File: src/rtl/fxqi_pkg.sv
// Shared types and derived widths for the fx_quad_inv inverse-quadratic solver.
package fxqi_pkg;

  typedef enum logic [1:0] {
    IDLE = 2'd0,
    ITER = 2'd1,
    FIN  = 2'd2
  } fxqi_state_e;

  // Magnitude bits resolved by the bit-serial search (sign bit excluded).
  function automatic int unsigned fxqi_n(input int unsigned wi, input int unsigned wf);
    return wi + wf - 1;
  endfunction

  // Width of t^2 for a wx-bit operand.
  function automatic int unsigned fxqi_pw(input int unsigned wx);
    return 2 * wx;
  endfunction

  // Width of t^2 + t, one carry bit above the square.
  function automatic int unsigned fxqi_fw(input int unsigned wx);
    return 2 * wx + 1;
  endfunction

  function automatic int unsigned fxqi_wy(input int unsigned wi_y, input int unsigned wf_y);
    return wi_y + wf_y;
  endfunction

  function automatic int unsigned fxqi_iw(input int unsigned n);
    return (n > 1) ? $clog2(n) : 1;
  endfunction

endpackage

File: src/rtl/fx_quad_eval.sv
// Full-precision t^2 + t for an unsigned fixed-point t with WF fraction bits; result has 2*WF fraction bits.
module fx_quad_eval
  import fxqi_pkg::*;
#(
  parameter int unsigned WX = 16,
  parameter int unsigned WF = 8
) (
  input  logic [WX-1:0]         t_i,
  output logic [2*WX:0]         f_c_o
);

  localparam int unsigned PW = fxqi_pw(WX);
  localparam int unsigned FW = fxqi_fw(WX);

  logic [PW-1:0] sq;

  // t is shifted up by WF so both terms share the square's 2*WF fraction grid.
  always_comb begin
    sq    = PW'(t_i) * PW'(t_i);
    f_c_o = FW'(sq) + (FW'(t_i) << WF);
  end

endmodule

File: src/rtl/fx_quad_inv.sv
// Bit-serial solver for the largest grid X >= 0 with X^2 + X <= Y.
// Optional residue output R = Y - (X^2 + X) when FXQI_RESIDUE_EN is defined.
module fx_quad_inv
  import fxqi_pkg::*;
#(
  parameter int unsigned WI   = 8,
  parameter int unsigned WF   = 8,
  parameter int unsigned WI_Y = 2*WI+1,
  parameter int unsigned WF_Y = 2*WF
) (
  input  logic                        CLK,
  input  logic                        RST,
  input  logic                        EN,
  input  logic                        START,
  input  logic signed [WI_Y+WF_Y-1:0] Y,
  output logic signed [WI+WF-1:0]     X,
  output logic                        BUSY,
  output logic                        DONE,
  output logic                        ERR
`ifdef FXQI_RESIDUE_EN
  ,
  output logic signed [WI_Y+WF_Y-1:0] R
`endif
);

  localparam int unsigned WX = WI + WF;
  localparam int unsigned N  = fxqi_n(WI, WF);
  localparam int unsigned WY = fxqi_wy(WI_Y, WF_Y);
  localparam int unsigned FW = fxqi_fw(WX);
  localparam int unsigned CW = (WY > FW) ? WY : FW;
  localparam int unsigned IW = fxqi_iw(N);

  fxqi_state_e   state_q, state_d;
  logic [WY-1:0] y_q, y_d;
  logic [WX-1:0] acc_q, acc_d;
  logic [IW-1:0] idx_q, idx_d;
  logic [WX-1:0] x_q, x_d;
  logic          busy_q, busy_d;
  logic          done_q, done_d;
  logic          err_q, err_d;
`ifdef FXQI_RESIDUE_EN
  logic [FW-1:0] fbest_q, fbest_d;
  logic [WY-1:0] r_q, r_d;
`endif

  logic [WX-1:0] trial;
  logic [FW-1:0] f_trial;
  logic          keep;
  logic [WX-1:0] acc_next;

  fx_quad_eval #(.WX(WX), .WF(WF)) u_eval (
    .t_i   (trial),
    .f_c_o (f_trial)
  );

  // Latched Y is known non-negative, so an unsigned compare is exact.
  always_comb begin
    trial    = acc_q | (WX'(1) << idx_q);
    keep     = CW'(f_trial) <= CW'(y_q);
    acc_next = keep ? trial : acc_q;
  end

  always_comb begin
    state_d = state_q;
    y_d     = y_q;
    acc_d   = acc_q;
    idx_d   = idx_q;
    x_d     = x_q;
    busy_d  = 1'b0;
    done_d  = 1'b0;
    err_d   = err_q;
`ifdef FXQI_RESIDUE_EN
    fbest_d = fbest_q;
    r_d     = r_q;
`endif
    case (state_q)
      IDLE: begin
        if (START) begin
          if (Y[WY-1]) begin
            x_d     = '0;
            err_d   = 1'b1;
            done_d  = 1'b1;
            state_d = FIN;
`ifdef FXQI_RESIDUE_EN
            r_d     = '0;
`endif
          end else begin
            y_d     = WY'(Y);
            acc_d   = '0;
            idx_d   = IW'(N-1);
            err_d   = 1'b0;
            busy_d  = 1'b1;
            state_d = ITER;
`ifdef FXQI_RESIDUE_EN
            fbest_d = '0;
`endif
          end
        end
      end
      ITER: begin
        acc_d = acc_next;
        idx_d = idx_q - IW'(1);
`ifdef FXQI_RESIDUE_EN
        if (keep) fbest_d = f_trial;
`endif
        if (idx_q == '0) begin
          x_d     = acc_next;
          done_d  = 1'b1;
          state_d = FIN;
`ifdef FXQI_RESIDUE_EN
          r_d     = y_q - WY'(keep ? f_trial : fbest_q);
`endif
        end else begin
          busy_d = 1'b1;
        end
      end
      FIN: state_d = IDLE;
      default: state_d = IDLE;
    endcase
  end

  // Reset wins over EN; EN low freezes every register including DONE.
  always_ff @(posedge CLK) begin
    if (RST) begin
      state_q <= IDLE;
      y_q     <= '0;
      acc_q   <= '0;
      idx_q   <= '0;
      x_q     <= '0;
      busy_q  <= 1'b0;
      done_q  <= 1'b0;
      err_q   <= 1'b0;
`ifdef FXQI_RESIDUE_EN
      fbest_q <= '0;
      r_q     <= '0;
`endif
    end else if (EN) begin
      state_q <= state_d;
      y_q     <= y_d;
      acc_q   <= acc_d;
      idx_q   <= idx_d;
      x_q     <= x_d;
      busy_q  <= busy_d;
      done_q  <= done_d;
      err_q   <= err_d;
`ifdef FXQI_RESIDUE_EN
      fbest_q <= fbest_d;
      r_q     <= r_d;
`endif
    end
  end

  assign X    = x_q;
  assign BUSY = busy_q;
  assign DONE = done_q;
  assign ERR  = err_q;
`ifdef FXQI_RESIDUE_EN
  assign R    = r_q;
`endif

endmodule

File: config.mk
export PLATFORM = ihp-sg13g2
export DESIGN_NAME = fx_quad_inv
export DESIGN_NICKNAME = d
export VERILOG_FILES = /design/src/rtl/fxqi_pkg.sv /design/src/rtl/fx_quad_eval.sv /design/src/rtl/fx_quad_inv.sv
export SDC_FILE = /design/constraint.sdc
export NUM_CORES = 1
export LEC_CHECK = 0
export ABC_CLOCK_PERIOD_IN_PS = 4900
export BUFFER_PORTS_ARGS = -buffer_cell sg13g2_buf_2
export CAP_MARGIN = 20
export CORE_ASPECT_RATIO = 1.75
export CORE_MARGIN = 22
export CORE_UTILIZATION = 51
export DETAILED_ROUTE_END_ITERATION = 12
export PLACE_DENSITY_LB_ADDON = 0.1
export SETUP_SLACK_MARGIN = 0.5
export SLEW_MARGIN = 15
export SYNTH_ARGS = -nofsm -noshare
export SYNTH_HDL_FRONTEND = slang
export SYNTH_HIERARCHICAL = 1
export SYNTH_SLANG_ARGS = --single-unit
File: constraint.sdc
create_clock -name CLK -period 4.9 [get_ports CLK]
set_clock_uncertainty 0.1 [all_clocks]
set_input_delay 0.98 -clock CLK [delete_from_list [all_inputs] [get_ports CLK]]
set_output_delay 0.98 -clock CLK [all_outputs]
set_load 0.05 [all_outputs]
File: ihp-sg13g2_excerpts/config.mk
# Excerpt of ihp-sg13g2/config.mk
# The design's config.mk overrides what is set with ?=.
export DONT_USE_CELLS += \
sg13g2_lgcp_1 \
sg13g2_sighold \
sg13g2_slgcp_1 \
sg13g2_dfrbp_2
export IO_PLACER_V ?= Metal2
export IO_PLACER_H ?= Metal3
export CORE_MARGIN ?= 17.5
export PLACE_DENSITY ?= 0.65
export MIN_ROUTING_LAYER    ?= Metal2
export MAX_ROUTING_LAYER    ?= Metal5
File: ihp-sg13g2_excerpts/tech.lef
# Excerpt of ihp-sg13g2/lef/sg13g2_tech.lef
LAYER Metal2
  TYPE ROUTING ;
  DIRECTION VERTICAL ;
  PITCH 0.48 ;
  WIDTH 0.20 ;
END Metal2
LAYER Metal3
  TYPE ROUTING ;
  DIRECTION HORIZONTAL ;
  PITCH 0.42 ;
  WIDTH 0.20 ;
END Metal3
LAYER Metal4
  TYPE ROUTING ;
  DIRECTION VERTICAL ;
  PITCH 0.48 ;
  WIDTH 0.20 ;
END Metal4
LAYER Metal5
  TYPE ROUTING ;
  DIRECTION HORIZONTAL ;
  PITCH 0.42 ;
  WIDTH 0.20 ;
END Metal5
# Excerpt of ihp-sg13g2/lef/sg13g2_stdcell.lef
SITE CoreSite
  CLASS CORE ;
  SIZE 0.48 BY 3.78 ;
END CoreSite
File: ihp-sg13g2_excerpts/setRC.tcl
# Excerpt of ihp-sg13g2/setRC.tcl
# kohm/um and pF/um, for estimates until the routed wires are extracted.
set_layer_rc -layer Metal2 -resistance 2.53519E-03 -capacitance 1.69121E-04
set_layer_rc -layer Metal3 -resistance 1.54329E-03 -capacitance 1.82832E-04
set_layer_rc -layer Metal4 -resistance 6.31424E-04 -capacitance 1.66454E-04
set_layer_rc -layer Metal5 -resistance 6.84051E-04 -capacitance 8.57431E-05
set_wire_rc -signal -resistance 2.07259E-03 -capacitance 1.73072E-04
set_wire_rc -clock -resistance 2.48603E-03 -capacitance 1.44812E-04
File: ihp-sg13g2_excerpts/cells.lib
/* An excerpt, not the whole library; the values are those that the flow read. It holds, for a
   selection of cell families, the type with the most instances after synthesis of the first run. It
   also covers part of the worst setup path after synthesis of the first run. Some of that path's
   arcs have their delay table, with only the index points near the path's slews and loads. Of an
   arc's conditions, only those that set its delay on the path are kept. Everything else is left
   out. */
/* ihp-sg13g2/lib/sg13g2_stdcell_typ_1p20V_25C.lib */
library (sg13g2_stdcell_typ_1p20V_25C) {
  delay_model : table_lookup;
  capacitive_load_unit (1,pf);
  leakage_power_unit : "1pW";
  time_unit : "1ns";
  voltage_unit : "1V";
  nom_temperature : 25;
  nom_voltage : 1.2;
  operating_conditions (sg13g2_stdcell_typ_1p20V_25C) {
    process : 1;
    temperature : 25;
    voltage : 1.2;
  }
  lu_table_template (TIMING_DELAY_7x7ds1) {
    variable_1 : input_net_transition;
    variable_2 : total_output_net_capacitance;
  }
  cell (sg13g2_a21oi_1) {
    area : 9.072;
    cell_leakage_power : 114.477;
    pin (Y) {
      direction : "output";
      function : "!((A1*A2)+B1)";
    }
    pin (A1) {
      direction : "input";
      capacitance : 0.00301392;
      rise_capacitance : 0.00298592;
      fall_capacitance : 0.00304192;
    }
    pin (A2) {
      direction : "input";
      capacitance : 0.00304949;
      rise_capacitance : 0.00309582;
      fall_capacitance : 0.00300316;
    }
    pin (B1) {
      direction : "input";
      capacitance : 0.00287829;
      rise_capacitance : 0.0029488;
      fall_capacitance : 0.00280779;
    }
  }
  cell (sg13g2_a22oi_1) {
    area : 10.8486;
    pin (Y) {
      direction : "output";
      function : "!((A1*A2)+(B1*B2))";
      timing () {
        related_pin : "B2";
        timing_sense : negative_unate;
        timing_type : combinational;
        when : "(A1 * !A2)";
        cell_rise (TIMING_DELAY_7x7ds1) {
          index_1 ("0.0186, 0.0966");
          index_2 ("0.001, 0.0234");
          values ( \
            "0.0488768, 0.181292", \
            "0.0767183, 0.216653" \
          );
        }
      }
    }
    pin (A1) {
      direction : "input";
      capacitance : 0.00310361;
      rise_capacitance : 0.00308057;
      fall_capacitance : 0.00312665;
    }
    pin (A2) {
      direction : "input";
      capacitance : 0.00309569;
      rise_capacitance : 0.00314706;
      fall_capacitance : 0.00304433;
    }
    pin (B1) {
      direction : "input";
      capacitance : 0.00303787;
      rise_capacitance : 0.00317505;
      fall_capacitance : 0.0029007;
    }
    pin (B2) {
      direction : "input";
      capacitance : 0.00301539;
      rise_capacitance : 0.00307879;
      fall_capacitance : 0.002952;
    }
  }
  cell (sg13g2_buf_4) {
    area : 14.5152;
    pin (X) {
      direction : "output";
      function : "A";
      timing () {
        related_pin : "A";
        timing_sense : positive_unate;
        timing_type : combinational;
        cell_rise (TIMING_DELAY_7x7ds1) {
          index_1 ("0.0186, 0.0966, 0.174");
          index_2 ("0.001, 0.0936, 0.156");
          values ( \
            "0.0708627, 0.146472, 0.190494", \
            "0.112562, 0.189354, 0.233147", \
            "0.142069, 0.221334, 0.264958" \
          );
        }
      }
    }
    pin (A) {
      direction : "input";
      capacitance : 0.00370215;
      rise_capacitance : 0.0038592;
      fall_capacitance : 0.00354511;
    }
  }
  cell (sg13g2_nand2_1) {
    area : 7.2576;
    cell_leakage_power : 81.2456;
    pin (Y) {
      direction : "output";
      function : "!(A*B)";
    }
    pin (A) {
      direction : "input";
      capacitance : 0.00288593;
      rise_capacitance : 0.00292764;
      fall_capacitance : 0.00284422;
    }
    pin (B) {
      direction : "input";
      capacitance : 0.00297812;
      rise_capacitance : 0.00309603;
      fall_capacitance : 0.0028602;
    }
  }
  cell (sg13g2_nand2b_1) {
    area : 9.072;
    pin (Y) {
      direction : "output";
      function : "!(!A_N*B)";
      timing () {
        related_pin : "A_N";
        timing_sense : positive_unate;
        timing_type : combinational;
        cell_rise (TIMING_DELAY_7x7ds1) {
          index_1 ("0.0186, 0.0966");
          index_2 ("0.001, 0.0234");
          values ( \
            "0.0520899, 0.117563", \
            "0.0854411, 0.151485" \
          );
        }
      }
    }
    pin (A_N) {
      direction : "input";
      capacitance : 0.00224218;
      rise_capacitance : 0.0022721;
      fall_capacitance : 0.00221226;
    }
    pin (B) {
      direction : "input";
      capacitance : 0.00302537;
      rise_capacitance : 0.00314371;
      fall_capacitance : 0.00290704;
    }
  }
  cell (sg13g2_nor4_2) {
    area : 21.7728;
    pin (Y) {
      direction : "output";
      function : "!(A+B+C+D)";
      timing () {
        related_pin : "D";
        timing_sense : negative_unate;
        timing_type : combinational;
        cell_rise (TIMING_DELAY_7x7ds1) {
          index_1 ("0.0186, 0.0966, 0.174");
          index_2 ("0.001, 0.0468, 0.078");
          values ( \
            "0.0622659, 0.339914, 0.524625", \
            "0.0865372, 0.365531, 0.550956", \
            "0.10441, 0.392836, 0.578081" \
          );
        }
      }
    }
    pin (A) {
      direction : "input";
      capacitance : 0.00575888;
      rise_capacitance : 0.00569235;
      fall_capacitance : 0.0058254;
    }
    pin (B) {
      direction : "input";
      capacitance : 0.00571716;
      rise_capacitance : 0.00569981;
      fall_capacitance : 0.0057345;
    }
    pin (C) {
      direction : "input";
      capacitance : 0.00567206;
      rise_capacitance : 0.00570015;
      fall_capacitance : 0.00564397;
    }
    pin (D) {
      direction : "input";
      capacitance : 0.00553397;
      rise_capacitance : 0.00571868;
      fall_capacitance : 0.00534926;
    }
  }
  cell (sg13g2_o21ai_1) {
    area : 9.072;
    cell_leakage_power : 126.64;
    pin (Y) {
      direction : "output";
      function : "!((A1+A2)*B1)";
      timing () {
        related_pin : "A1";
        timing_sense : negative_unate;
        timing_type : combinational;
        cell_fall (TIMING_DELAY_7x7ds1) {
          index_1 ("0.0186, 0.0966, 0.174");
          index_2 ("0.001, 0.0234");
          values ( \
            "0.0463427, 0.141384", \
            "0.0732122, 0.176555", \
            "0.089886, 0.206298" \
          );
        }
      }
    }
    pin (A1) {
      direction : "input";
      capacitance : 0.00337155;
      rise_capacitance : 0.00346418;
      fall_capacitance : 0.00327892;
    }
    pin (A2) {
      direction : "input";
      capacitance : 0.0033406;
      rise_capacitance : 0.00352754;
      fall_capacitance : 0.00315366;
    }
    pin (B1) {
      direction : "input";
      capacitance : 0.00320963;
      rise_capacitance : 0.00329962;
      fall_capacitance : 0.00311964;
    }
  }
  cell (sg13g2_or3_1) {
    area : 12.7008;
    pin (X) {
      direction : "output";
      function : "(A+B+C)";
      timing () {
        related_pin : "A";
        timing_sense : positive_unate;
        timing_type : combinational;
        cell_fall (TIMING_DELAY_7x7ds1) {
          index_1 ("0.0186, 0.0966");
          index_2 ("0.001, 0.0234");
          values ( \
            "0.132965, 0.207909", \
            "0.159973, 0.235072" \
          );
        }
      }
    }
    pin (A) {
      direction : "input";
      capacitance : 0.00259423;
      rise_capacitance : 0.00260481;
      fall_capacitance : 0.00258366;
    }
    pin (B) {
      direction : "input";
      capacitance : 0.00252763;
      rise_capacitance : 0.00256438;
      fall_capacitance : 0.00249088;
    }
    pin (C) {
      direction : "input";
      capacitance : 0.00240308;
      rise_capacitance : 0.00249939;
      fall_capacitance : 0.00230678;
    }
  }
  cell (sg13g2_xnor2_1) {
    area : 14.5152;
    cell_leakage_power : 194.767;
    pin (Y) {
      direction : "output";
      function : "!(A^B)";
    }
    pin (A) {
      direction : "input";
      capacitance : 0.00562179;
      rise_capacitance : 0.00565498;
      fall_capacitance : 0.0055886;
    }
    pin (B) {
      direction : "input";
      capacitance : 0.00508831;
      rise_capacitance : 0.00510961;
      fall_capacitance : 0.00506701;
    }
  }
  cell (sg13g2_xor2_1) {
    area : 14.5152;
    pin (X) {
      direction : "output";
      function : "(A^B)";
      timing () {
        related_pin : "A";
        timing_sense : positive_unate;
        timing_type : combinational;
        when : "!B";
        cell_rise (TIMING_DELAY_7x7ds1) {
          index_1 ("0.0966, 0.174, 0.3294");
          index_2 ("0.001, 0.0234, 0.039");
          values ( \
            "0.108702, 0.241829, 0.332504", \
            "0.133612, 0.266107, 0.356604", \
            "0.170334, 0.302101, 0.392365" \
          );
        }
      }
      timing () {
        related_pin : "A";
        timing_sense : non_unate;
        timing_type : combinational;
        cell_rise (TIMING_DELAY_7x7ds1) {
          index_1 ("0.0966, 0.174, 0.3294, 0.6408");
          index_2 ("0.001, 0.0234");
          values ( \
            "0.0873396, 0.223767", \
            "0.10485, 0.25163", \
            "0.127758, 0.300664", \
            "0.154445, 0.379118" \
          );
        }
      }
    }
    pin (A) {
      direction : "input";
      capacitance : 0.00574527;
      rise_capacitance : 0.00581365;
      fall_capacitance : 0.00567688;
    }
    pin (B) {
      direction : "input";
      capacitance : 0.00513561;
      rise_capacitance : 0.00521677;
      fall_capacitance : 0.00505445;
    }
  }
}
======== Use of the excerpt's cells after synthesis of the first run ========
instances and area
  library cell                   number  total area (µm²)
  nand2_1                        377     2736.1
  o21ai_1                        249     2258.9
  xnor2_1                        243     3527.2
  a21oi_1                        209     1896.0
  xor2_1                         124     1799.9
  nand2b_1                       95      861.8
  a22oi_1                        80      867.9
  buf_4                          30      435.5
  or3_1                          10      127.0
  nor4_2                         4       87.1
  types not in the excerpt (28)  1208    14556.9
  total                          2629    29154.4

======== Cell delays on the worst setup path before layout of the first run ========
OpenSTA, ideal clock, no wires.
start of the path
  path type ............................... flip-flop to flip-flop
  launch clock arrival .................... 0.0000 ns
arc by arc
  library cell     arc     edges       input slew (ns)  fanout  load capacitance (pF)  cell delay (ns)  output arrival (ns)
  dfrbpq_1         CLK->Q  rise->rise  0.0000           5       0.0138                 0.1846           0.1846
  nor2b_1          B_N->Y  rise->rise  0.0664           5       0.0140                 0.1685           0.3531
  a21o_1           A2->X   rise->rise  0.1330           2       0.0068                 0.1478           0.5009
  buf_4            A->X    rise->rise  0.0445           3       0.0178                 0.0985           0.5994
  buf_8            A->X    rise->rise  0.0361           10      0.0361                 0.0782           0.6776
  nand2_1          B->Y    rise->fall  0.0321           5       0.0228                 0.1320           0.8096
  xor2_1           A->X    fall->rise  0.1375           4       0.0206                 0.2211           1.0307
  xor2_1           B->X    rise->rise  0.2009           3       0.0109                 0.1907           1.2214
  mux2_1           S->X    rise->fall  0.1245           1       0.0028                 0.1849           1.4063
  a221oi_1         C1->Y   fall->rise  0.0350           1       0.0052                 0.0984           1.5047
  xor2_1           B->X    rise->rise  0.1356           4       0.0217                 0.2374           1.7422
  xor2_1           A->X    rise->rise  0.2065           2       0.0081                 0.1834           1.9255
  [11 not listed]  n/a     n/a         n/a              n/a     n/a                    n/a              n/a
  o21ai_1          A2->Y   rise->fall  0.0567           2       0.0086                 0.0846           3.4120
  a21o_1           A1->X   fall->fall  0.0874           1       0.0059                 0.1324           3.5444
  a21oi_2          A1->Y   fall->rise  0.0360           2       0.0046                 0.0589           3.6032
  nand2b_1         A_N->Y  rise->rise  0.0492           2       0.0062                 0.0805           3.6838
  nand2b_1         B->Y    rise->fall  0.0429           1       0.0054                 0.0642           3.7480
  nor4_2           D->Y    fall->rise  0.0476           3       0.0090                 0.1196           3.8676
  nand2_1          A->Y    rise->fall  0.1397           1       0.0026                 0.0689           3.9366
  or3_1            A->X    fall->fall  0.0493           1       0.0030                 0.1501           4.0867
  a22oi_1          B2->Y   fall->rise  0.0344           1       0.0087                 0.1006           4.1873
  buf_8            A->X    rise->rise  0.1186           8       0.0416                 0.1169           4.3042
  buf_16           A->X    rise->rise  0.0382           10      0.0346                 0.0721           4.3764
  o21ai_1          A1->Y   rise->fall  0.0235           1       0.0014                 0.0499           4.4262
at the end point
  arrival ................................. 4.4262 ns
  data required time ...................... 4.6787 ns
  path slack .............................. 0.2525 ns

==> results of run 1 <==
-- cell type report --
class	count	area (sq um)	share of cell area, %
multi-input cells	2197	22700	63.6
clock buffers	24	822	2.31
repair buffers	856	7560	21.2
clock inverters	7	38.1	0.107
inverters	77	430	1.21
flip-flops and latches	73	3580	10.1
tie cells	74	537	1.51
-- sequential cells by signal (all words and copies together) (netlist names) --
name and flops:
acc_q 16, X 16, y_q 32, state_q 2, BUSY 1, ERR 1
idx_q 4, DONE 1
-- final timing paths --
| kind | from | to | slack (ns) |
|---|---|---|---|
| min | X[10]$_SDFFE_PP0P_ | X[10]$_SDFFE_PP0P_ | 0.20 |
| max | idx_q[1]$_SDFFE_PP0P_ | X[0]$_SDFFE_PP0P_ | -0.12 |
| max reg2reg | idx_q[1]$_SDFFE_PP0P_ | X[0]$_SDFFE_PP0P_ | -0.12 |
| min reg2reg | X[10]$_SDFFE_PP0P_ | X[10]$_SDFFE_PP0P_ | 0.20 |
-- power by group --
group	total [mW]	internal, mW	switching, mW
registers	0.910	0.875	0.0356
logic	4.40	2.04	2.36
clock network	0.734	0.520	0.213
-- routing by layer --
layer   GRT usage, %  wire (um)  part of all wire, %
Metal5             0         23                0.029
Metal4          2.17       9560                   12
Metal3          14.3      25800                   33
Metal2          35.7      42900                   55
-- repair_timing --
item	CTS	global route
setup buffers	46	73
setup endpoints to repair	17	17
resized for setup	46	66
hold buffers	0	0
pin swaps	78	126
-- cells in the final DEF (no fill, tap or decap), types with 5 or more instances in the layout --
cell	Yosys	routed
xnor2_1	243	243
mux2_1	36	33
buf_4	30	19
a221oi_1	39	39
nor4_2	4	9
nand3_1	81	81
or3_1	10	10
a21o_1	62	54
nor2b_2	0	5
a21oi_1	209	201
nor4_1	14	9
nand4_1	66	66
and2_1	75	71
a21oi_2	8	16
nor2b_1	74	69
buf_2	73	166
nor2_1	175	166
and3_1	18	18
or2_1	40	40
inv_1	74	78
buf_1	157	632
buf_8	19	39
xor2_1	124	124
dfrbpq_1	73	69
nand2_2	7	22
nand2_1	377	362
nand3b_1	36	36
nand2b_1	95	94
nor2_2	2	11
o21ai_1	249	249
tiehi	1	73
a21o_2	0	8
inv_2	3	6
a22oi_1	80	80
buf_16	1	24
and4_1	10	10
nor3_1	61	59
-- Yosys cell counts, drive strengths merged --
master,number,share of area (%)
a21o,62,2.7
a21oi,217,6.9
a221oi,39,1.9
a22oi,80,3.0
and2,75,2.3
and3,19,0.83
and4,10,0.50
buf,280,9.4
dfrbpq,73,12
inv,77,1.5
mux2,36,2.2
mux4,1,0.13
nand2,384,9.6
nand2b,95,3.0
nand3,81,2.5
nand3b,36,1.6
nand4,66,2.5
nor2,177,4.4
nor2b,74,2.3
nor3,61,1.9
nor4,18,0.82
o21ai,249,7.7
or2,40,1.2
or3,10,0.44
tiehi,1,0.025
tielo,1,0.025
xnor2,243,12
xor2,124,6.2
-- cell families (layout without fill, tap and decap cells) --
group	Yosys count	after routing	synth area share, %
AOI/OAI and AO/OA	647	647	22.3
xor gates and xnor gates	367	367	18.3
buffers and inverters	357	964	10.8
DFF	73	73	12.3
muxes	37	37	2.37
other	2	74	0.0498
and+or+nand+nor	1146	1146	33.9
-- metrics by stage --
stage / hold slack (ns) / total power, mW / setup WS [ns] / utilization [%]
2_1_floorplan: 0.183 / 3.64 / 0.374 / -
3_3_place_gp: 0.183 / 4.84 / -0.134 / 58.8
3_5_place_dp: 0.189 / 4.92 / -0.268 / 58.8
4_1_cts: 0.196 / 5.81 / -0.0444 / 61.3
5_1_grt: 0.210 / 6.45 / -0.508 / 62.9
6_report: 0.196 / 6.04 / -0.119 / 62.9
-- critical path, delay by kind of cell (launching register included) --
family / cells / cell delay (ns)
AO/OA/AOI/OAI: 12 / 1.56
XOR/XNOR: 4 / 0.59
buffers and inverters: 8 / 0.83
flip-flops: 1 / 0.21
AND/OR/NAND/NOR: 13 / 1.59
==> impl_metrics.json, run 1 <==
{
  "maxCapViolations": 0,
  "slew_headroom_pct": 79.4,
  "p_leak_nw": 1480,
  "port_buffers": 55,
  "areaGrowthSynthToFinish_pct": 22.2,
  "critPathLaunchType": "register",
  "fin_crit_ns": 5.02,
  "layout.nets": 3333,
  "dp_hpwl_um": 65800,
  "hold_depth": 2,
  "dpl_cell_area_sq_um": 33300,
  "tns_ns": -1.38,
  "ir_drop_v": 0.00443,
  "grt_overflow_total": 0,
  "finalSetupViolCount": 17,
  "dieArea_sq_um": 81000,
  "row_count": 83,
  "slew_violations": 0,
  "clock_latency_ns": 0.22,
  "start_util_pct": 51.5,
  "dp.cells": 3158,
  "rsz0062_at_grt": "yes",
  "dr.first_iter.drc_count": 1539,
  "vias_per_cell": 6.26,
  "outcome": "finished with violations",
  "filler_cell_count": 3300,
  "ctsRootBufferMaster": "buf_16",
  "ant_nets": 0,
  "cts_made_buffers": 17,
  "clock_sinks": 73,
  "ios": 56,
  "drive_above_1_share_pct": 10.3,
  "place_congestion": 0.537,
  "crit_path_end_kind": "register",
  "yosysUniqueCellTypes": 38,
  "ys_warn_count": 4,
  "synth_cells": 2629,
  "h-tree-depth": 4,
  "ys_seq_elements": 73,
  "arrival_ns": 5.01,
  "vias": 20700,
  "antenna_found_initial": 0,
  "die_x_um": 225,
  "clkTransAtPathRegs_ns": 0.02,
  "path_common_cell": "o21ai_1",
  "stdcell_area_sq_um": 35600,
  "powerDensity_nw_per_um2": 170,
  "grt_pass1_wl_um": 120000,
  "nWellTaps": 0,
  "synthesis.area_sq_um": 29200,
  "die-height_um": 360,
  "core_area_sq_um": 56600,
  "worst_path_max_delay_cell": "a221oi_1",
  "violations": "max-fanout violations, negative setup slack",
  "rr_worst_depth": 37,
  "hold_viol_final": 0,
  "first_pass_iters": 7,
  "grt.total_usage_pct": 12.4,
  "drc": 0,
  "grt_pass1_vias": 18400,
  "wirelength_um": 78300,
  "path_class": "register to register",
  "clk_path_buf_depth": 2,
  "fin_crit_sh_pct": 102,
  "wl_per_cell_um": 23.7,
  "hold_class": "register to register",
  "grt_max_degree": 17,
  "worstMarginPinSlew_ns": 0.516,
  "cts_tree": "done",
  "fin_ws_ns": -0.119,
  "drv_fanout": 1,
  "fmax_mhz": 199,
  "ys_seq_area_share_pct": 12.3,
  "path_max_fanout": 8,
  "antenna_cells": 0,
  "instances_no_fill": 3308,
  "syn_area_per_cell_sq_um": 11.1,
  "cpPeakStageDelay_ns": 0.24,
  "worstPathRequired_ns": 4.89
}
Note: power is estimated with default switching activity, not from simulation.
==> run 2: changes to the inputs <==
- ABC_CLOCK_PERIOD_IN_PS: 4900 -> 4600
- CORE_UTILIZATION: 51 -> 40
- SKIP_LAST_GASP: unset -> 1
- clock period: 4.9 -> 4.6 ns (I/O delays scaled with it)
==> impl_metrics.json, run 2 (synthesized netlist as in run 1, its figures left out) <==
{
  "hold_class": "register to register",
  "worstMarginPinSlew_ns": 0.417,
  "start_util_pct": 40.2,
  "cts_made_buffers": 17,
  "ant_nets": 0,
  "worst_path_max_delay_cell": "mux2_2",
  "areaGrowthSynthToFinish_pct": 32.7,
  "r2r_slack_ns": -0.53,
  "hold_slack_ns": 0.193,
  "p_sw_share_pct": 42.8,
  "vias_per_cell": 5.81,
  "reg_top3": "y_q: 32 flops, X: 16 flops, acc_q: 16 flops",
  "clock_sinks": 73,
  "largest_reg_flops": 32,
  "p_comb_share_pct": 74.2,
  "vias": 21400,
  "critPathLaunchType": "register",
  "antenna_cells": 0,
  "hold_depth": 2,
  "ios": 56,
  "clk_path_buf_depth": 2,
  "grt.total_usage_pct": 11.2,
  "h-tree-depth": 4,
  "hold_path.startpoint": "X[13]$_SDFFE_PP0P_",
  "outcome": "finished with violations",
  "hold_viol_final": 0,
  "clock_latency_ns": 0.23,
  "p_switching_mw": 2.91,
  "r2r_start": "idx_q[3]$_SDFFE_PP0P_",
  "path_delay_family": "buffers and inverters",
  "row_count": 94,
  "crit_path_end_kind": "register",
  "grt_overflow_total": 0,
  "path_max_fanout": 8,
  "antenna_found_initial": 0,
  "layout.nets": 3700,
  "maxCapViolations": 0,
  "drc": 0,
  "ir_drop_v": 0.0141,
  "wirelength_um": 84500,
  "min_to": "X[13]$_SDFFE_PP0P_",
  "grt_pass1_vias": 19700,
  "worstPathRequired_ns": 4.60,
  "seqPwrFrac_pct": 14.1,
  "dp.cells": 3518,
  "p_leak_nw": 2270,
  "internal_power_mw": 3.89,
  "core_area_sq_um": 72500,
  "wl_per_cell_um": 23.0,
  "dpl_cell_area_sq_um": 36400,
  "die_x_um": 248,
  "rr_worst_depth": 44,
  "fin_ws_ns": -0.525,
  "path_common_cell": "buf_1",
  "tns_ns": -8.61,
  "cts_tree": "done",
  "drv_fanout": 1,
  "postCtsHoldBufs": 0,
  "max_flop_register": "y_q",
  "slew_headroom_pct": 83.4,
  "final_cell_mix": "buf_1 (945), nand2_1 (358), o21ai_1 (249)",
  "finalSetupViolCount": 17,
  "place_congestion": 0.517,
  "instances_no_fill": 3676,
  "port_buffers": 55,
  "grt_max_degree": 17,
  "ctsRootBufferMaster": "buf_16",
  "arrival_ns": 5.13,
  "cpPeakStageDelay_ns": 0.22,
  "powerDensity_nw_per_um2": 176,
  "first_pass_iters": 7,
  "slew_violations": 0,
  "nWellTaps": 0,
  "final_common_cell": "buf_1",
  "stdcell_area_sq_um": 38700,
  "filler_cell_count": 4633,
  "dieArea_sq_um": 99500,
  "path_class": "register to register",
  "dp_hpwl_um": 72300,
  "rsz0062_at_grt": "yes",
  "fmax_mhz": 195,
  "critPathBufInv": 18,
  "fin_crit_ns": 5.13,
  "crit_cells": 44,
  "die-height_um": 401,
  "drive_above_1_share_pct": 10.8,
  "fin_crit_sh_pct": 111,
  "dr.first_iter.drc_count": 1358,
  "clkPwrFrac_pct": 11.7,
  "clkTransAtPathRegs_ns": 0.03,
  "r2r-end": "acc_q[14]$_SDFFE_PP0P_",
  "grt_pass1_wl_um": 131000,
  "violations": "max-fanout violations, negative setup slack"
}
==> run 2: power groups by stage <==
stage | registers (mW) | clock network, mW | logic, mW
after global placement | 0.964 | 0 | 4.59
after global routing | 0.962 | 0.845 | 5.50
after detailed placement | 0.965 | 0 | 4.67
after floorplan | 0.957 | 0 | 2.92
final | 0.959 | 0.799 | 5.04
after CTS | 0.958 | 0.814 | 4.86
==> run 2: cell type report <==
cell class              instances  area [sq um]  area share (%)
clock buffers                  25           829            2.14
clock inverters                 7          38.1          0.0985
inverters                      77           426            1.10
multi-input cells            2197         22700            58.6
flip-flops and latches         73          3580            9.26
tie cells                      74           537            1.39
repair buffers               1223         10600            27.4
==> run 2: worst max-delay path by stage <==
stage,startpoint,to,slack [ns]
floorplan,idx_q[0]$_SDFFE_PP0P_,X[0]$_SDFFE_PP0P_,0.07
global placement,idx_q[0]$_SDFFE_PP0P_,acc_q[1]$_SDFFE_PP0P_,-0.55
detailed placement,idx_q[1]$_SDFFE_PP0P_,acc_q[15]$_SDFFE_PP0P_,-0.76
CTS,idx_q[3]$_SDFFE_PP0P_,acc_q[15]$_SDFFE_PP0P_,-0.36
global route,idx_q[3]$_SDFFE_PP0P_,acc_q[0]$_SDFFE_PP0P_,-0.94
finish,idx_q[3]$_SDFFE_PP0P_,acc_q[14]$_SDFFE_PP0P_,-0.53
==> run 2: worst reg2reg max path: cells and delay by family (launching register included) <==
kind / cells / stage delay [ns]
compound gates: 13 / 1.39
xor+xnor: 5 / 0.58
buf+inv: 18 / 1.69
flops: 1 / 0.20
mux: 3 / 0.54
simple gates: 5 / 0.49
==> run 2: routing by layer <==
metal   GRT usage, %  vias up  routed length [um]
Metal5             0        -                  71
Metal1             -    10900                   -
Metal3          12.9      933               27300
Metal4          1.46       11                7880
Metal2          32.7     9469               49300
==> run 2: stage by stage <==
step | setup slack [ns] | utilization (%) | total power [mW]
floorplan | 0.0737 | - | 3.88
global placement | -0.555 | 50.1 | 5.56
detailed placement | -0.762 | 50.2 | 5.64
CTS | -0.364 | 52.8 | 6.64
global route | -0.943 | 53.4 | 7.31
finish | -0.525 | 53.4 | 6.80
==> run 2: repair_timing <==
| action | 4_1_cts | 5_1_grt |
|---|---|---|
| gates resized for setup | 72 | 26 |
| setup endpoints to repair | 17 | 17 |
| pin swaps | 119 | 78 |
| setup buffers | 92 | 34 |
==> run 3: changes to the inputs <==
- ABC_AREA: unset -> 1
- CTS_BUF_LIST: unset -> sg13g2_buf_8 sg13g2_buf_16
==> impl_metrics.json, run 3 <==
{
  "outcome": "finished with violations",
  "violations": "max-fanout violations, negative setup slack",
  "fin_crit_ns": 5.11,
  "power_mw": 3.88,
  "dieArea_sq_um": 91900,
  "rr_worst_depth": 51,
  "powerDensity_nw_per_um2": 108,
  "min_to": "ERR$_SDFFE_PP0P_",
  "p_switching_mw": 1.48,
  "top_usage_layer": "Metal2",
  "cpPeakStageDelay_ns": 0.20,
  "path_class": "register to register",
  "wl_per_cell_um": 19.0,
  "worstPathRequired_ns": 4.59,
  "metal4_usage_pct": 1.28,
  "cts_tree": "done",
  "vias_per_cell": 5.18,
  "reg_top3": "y_q: 32 flops, X: 16 flops, acc_q: 16 flops",
  "layout.nets": 3711,
  "seq_area_sq_um": 3580,
  "p_sw_share_pct": 38.2,
  "grt_overflow_total": 0,
  "dp_hpwl_um": 60000,
  "p_comb_share_pct": 56.5,
  "antenna_cells": 0,
  "critPathLaunchType": "register",
  "critPathBufInv": 13,
  "grt_pass1_wl_um": 108000,
  "ant_nets": 0,
  "synth_top_area_share_pct": 15.8,
  "synthMuxAreaShare_pct": 0.0683,
  "clkTransAtPathRegs_ns": 0.02,
  "r2r_start": "idx_q[2]$_SDFFE_PP0P_",
  "internal_power_mw": 2.40,
  "synth-simple-area-share_pct": 42.5,
  "r2r_slack_ns": -0.51,
  "path_common_cell": "nand2_2",
  "core_area_sq_um": 66100,
  "synth_most_common_cell": "nand2_1",
  "die-height_um": 385,
  "clock_sinks": 73,
  "first_pass_iters": 5,
  "ir_drop_v": 0.00630,
  "vias": 19100,
  "syn_area_per_cell_sq_um": 10.3,
  "port_buffers": 55,
  "antenna_found_initial": 0,
  "drc": 0,
  "maxCapViolations": 0,
  "postCtsHoldBufs": 0,
  "place_congestion": 0.521,
  "worst_path_max_delay_cell": "nand4_1",
  "clk_path_buf_depth": 2,
  "rsz0062_at_grt": "yes",
  "wirelength_um": 69800,
  "ys_warn_count": 4,
  "hold_depth": 2,
  "max_flop_register": "y_q",
  "slew_headroom_pct": 85.2,
  "ctsRootBufferMaster": "buf_16",
  "fmax_mhz": 196,
  "synth-compound-area-share_pct": 15.8,
  "crit_path_end_kind": "register",
  "p_leak_nw": 2020,
  "arrival_ns": 5.10,
  "dr.first_iter.drc_count": 1136,
  "final_cell_mix": "buf_1 (900), nand2_1 (461), inv_1 (342)",
  "nWellTaps": 0,
  "die_x_um": 239,
  "row_count": 90,
  "worstMarginPinSlew_ns": 0.371,
  "path_max_fanout": 8,
  "metal3_usage_pct": 11.2,
  "slew_violations": 0,
  "hold_viol_final": 0,
  "ys_seq_elements": 73,
  "ys.flop_type": "dfrbpq_1",
  "fin_ws_ns": -0.515,
  "synthesis.area_sq_um": 26600,
  "hold_path.startpoint": "ERR$_SDFFE_PP0P_",
  "h-tree-depth": 4,
  "ys_top_cells_by_area": "nand2_1 (16%), dfrbpq_1 (13%), xnor2_1 (11%), nand3_1 (8.7%), inv_1 (7.2%)",
  "final_core_util_pct": 54.4,
  "grt_max_degree": 17,
  "filler_cell_count": 4279,
  "seqPwrFrac_pct": 23.9,
  "clock_latency_ns": 0.22,
  "areaGrowthSynthToFinish_pct": 35.4,
  "path_delay_family": "simple AND/OR/NAND/NOR gates",
  "largest_reg_flops": 32,
  "metal2_usage_pct": 29.0,
  "multiInputGateArea_sq_um": 19800,
  "cts_made_buffers": 17,
  "drive_above_1_share_pct": 18.1,
  "ios": 56,
  "clkPwrFrac_pct": 19.6,
  "drv_fanout": 1,
  "synth.top_cells.by_count": "nand2_1 (580), inv_1 (349), nand3_1 (254)",
  "final_common_cell": "buf_1",
  "synth_cells": 2572,
  "grt.total_usage_pct": 9.81,
  "synth_comb_area_leader": "simple AND/OR/NAND/NOR gates",
  "grt_pass1_vias": 17400,
  "fin_crit_sh_pct": 111,
  "r2r-end": "X[3]$_SDFFE_PP0P_",
  "yosysTopAreaCell": "nand2_1",
  "hold_class": "register to register",
  "synth_xor_area_share_pct": 13.4,
  "ys_seq_area_share_pct": 13.5,
  "yosysUniqueCellTypes": 39,
  "finalSetupViolCount": 32,
  "start_util_pct": 40.2
}
run 3: cell count changes after synthesis, moves of 120 or more:
cell | before | now
o21ai_1 | 249 | 129
nand2_2 | 7 | 145
buf_1 | 157 | 17
nand2_1 | 377 | 580
inv_1 | 74 | 349
nand3_1 | 81 | 254
run 3: kinds of logic after synthesis:
kind of cell	count (synthesis)
and+or+nand+nor	1355
buffers and inverters	472
AOI/OAI and AO/OA	423
xor gates and xnor gates	246
DFF	73
other	2
muxes	1
run 3: how the worst max path moves through the flow:
stage	startpoint	to	depth (start not counted)
2_1_floorplan	idx_q[0]$_SDFFE_PP0P_	X[8]$_SDFFE_PP0P_	45
5_1_grt	idx_q[1]$_SDFFE_PP0P_	acc_q[3]$_SDFFE_PP0P_	54
3_3_place_gp	idx_q[2]$_SDFFE_PP0P_	X[12]$_SDFFE_PP0P_	44
4_1_cts	idx_q[1]$_SDFFE_PP0P_	X[3]$_SDFFE_PP0P_	53
3_5_place_dp	idx_q[0]$_SDFFE_PP0P_	X[12]$_SDFFE_PP0P_	49
6_report	idx_q[2]$_SDFFE_PP0P_	X[3]$_SDFFE_PP0P_	51
run 3: layout make-up:
class,count,share of cell area [%]
Clock inverter,7,0.106
Sequential cell,73,9.95
Clock buffer,17,2.14
Tie cell,74,1.49
Inverter,389,6.29
Timing Repair Buffer,1094,25.0
Multi-Input combinational cell,2025,55.0
run 3: repair_timing:
item / CTS / global route
gates resized for setup: 60 / 180
pin swaps: 70 / 175
setup buffers: 73 / 94
setup endpoints to repair: 32 / 32
run 3: layer usage:
metal,vias up,routed length [um]
Metal3,659,22500
Metal5,-,2
Metal2,8120,41800
Metal4,2,5570
Metal1,10300,-
run 3: worst register-to-register path, delay by kind of cell, from the launching register on:
family | cells | stage delay [ns]
XOR/XNOR | 2 | 0.24
buffers and inverters | 13 | 1.21
AO/OA/AOI/OAI | 4 | 0.40
AND/OR/NAND/NOR | 32 | 2.86
flip-flops | 1 | 0.19
run 3: metrics by stage:
| step | TNS [ns] | hold slack (ns) | std cells | cell area [sq um] | worst slack [ns] |
|---|---|---|---|---|---|
| finish | -15.45 | 0.187 | 3679 | 36000 | -0.515 |
| global route | -29.54 | 0.208 | 3679 | 36000 | -0.964 |
| CTS | -11.53 | 0.190 | 3585 | 34500 | -0.407 |
| detailed placement | -18.65 | 0.184 | 3488 | 32800 | -0.608 |
| global placement | -14.41 | 0.182 | 3488 | 32800 | -0.477 |
| floorplan | 0 | 0.171 | 2644 | 27100 | 0.407 |
run 3: power by group through the flow:
stage               Sequential [mW]  Clock, mW  Combinational [mW]
CTS                           0.929      0.770                2.02
finish                        0.929      0.760                2.19
global placement              0.934          0                1.90
global route                  0.931      0.795                2.43
floorplan                     0.950          0                1.28
detailed placement            0.935          0                1.94
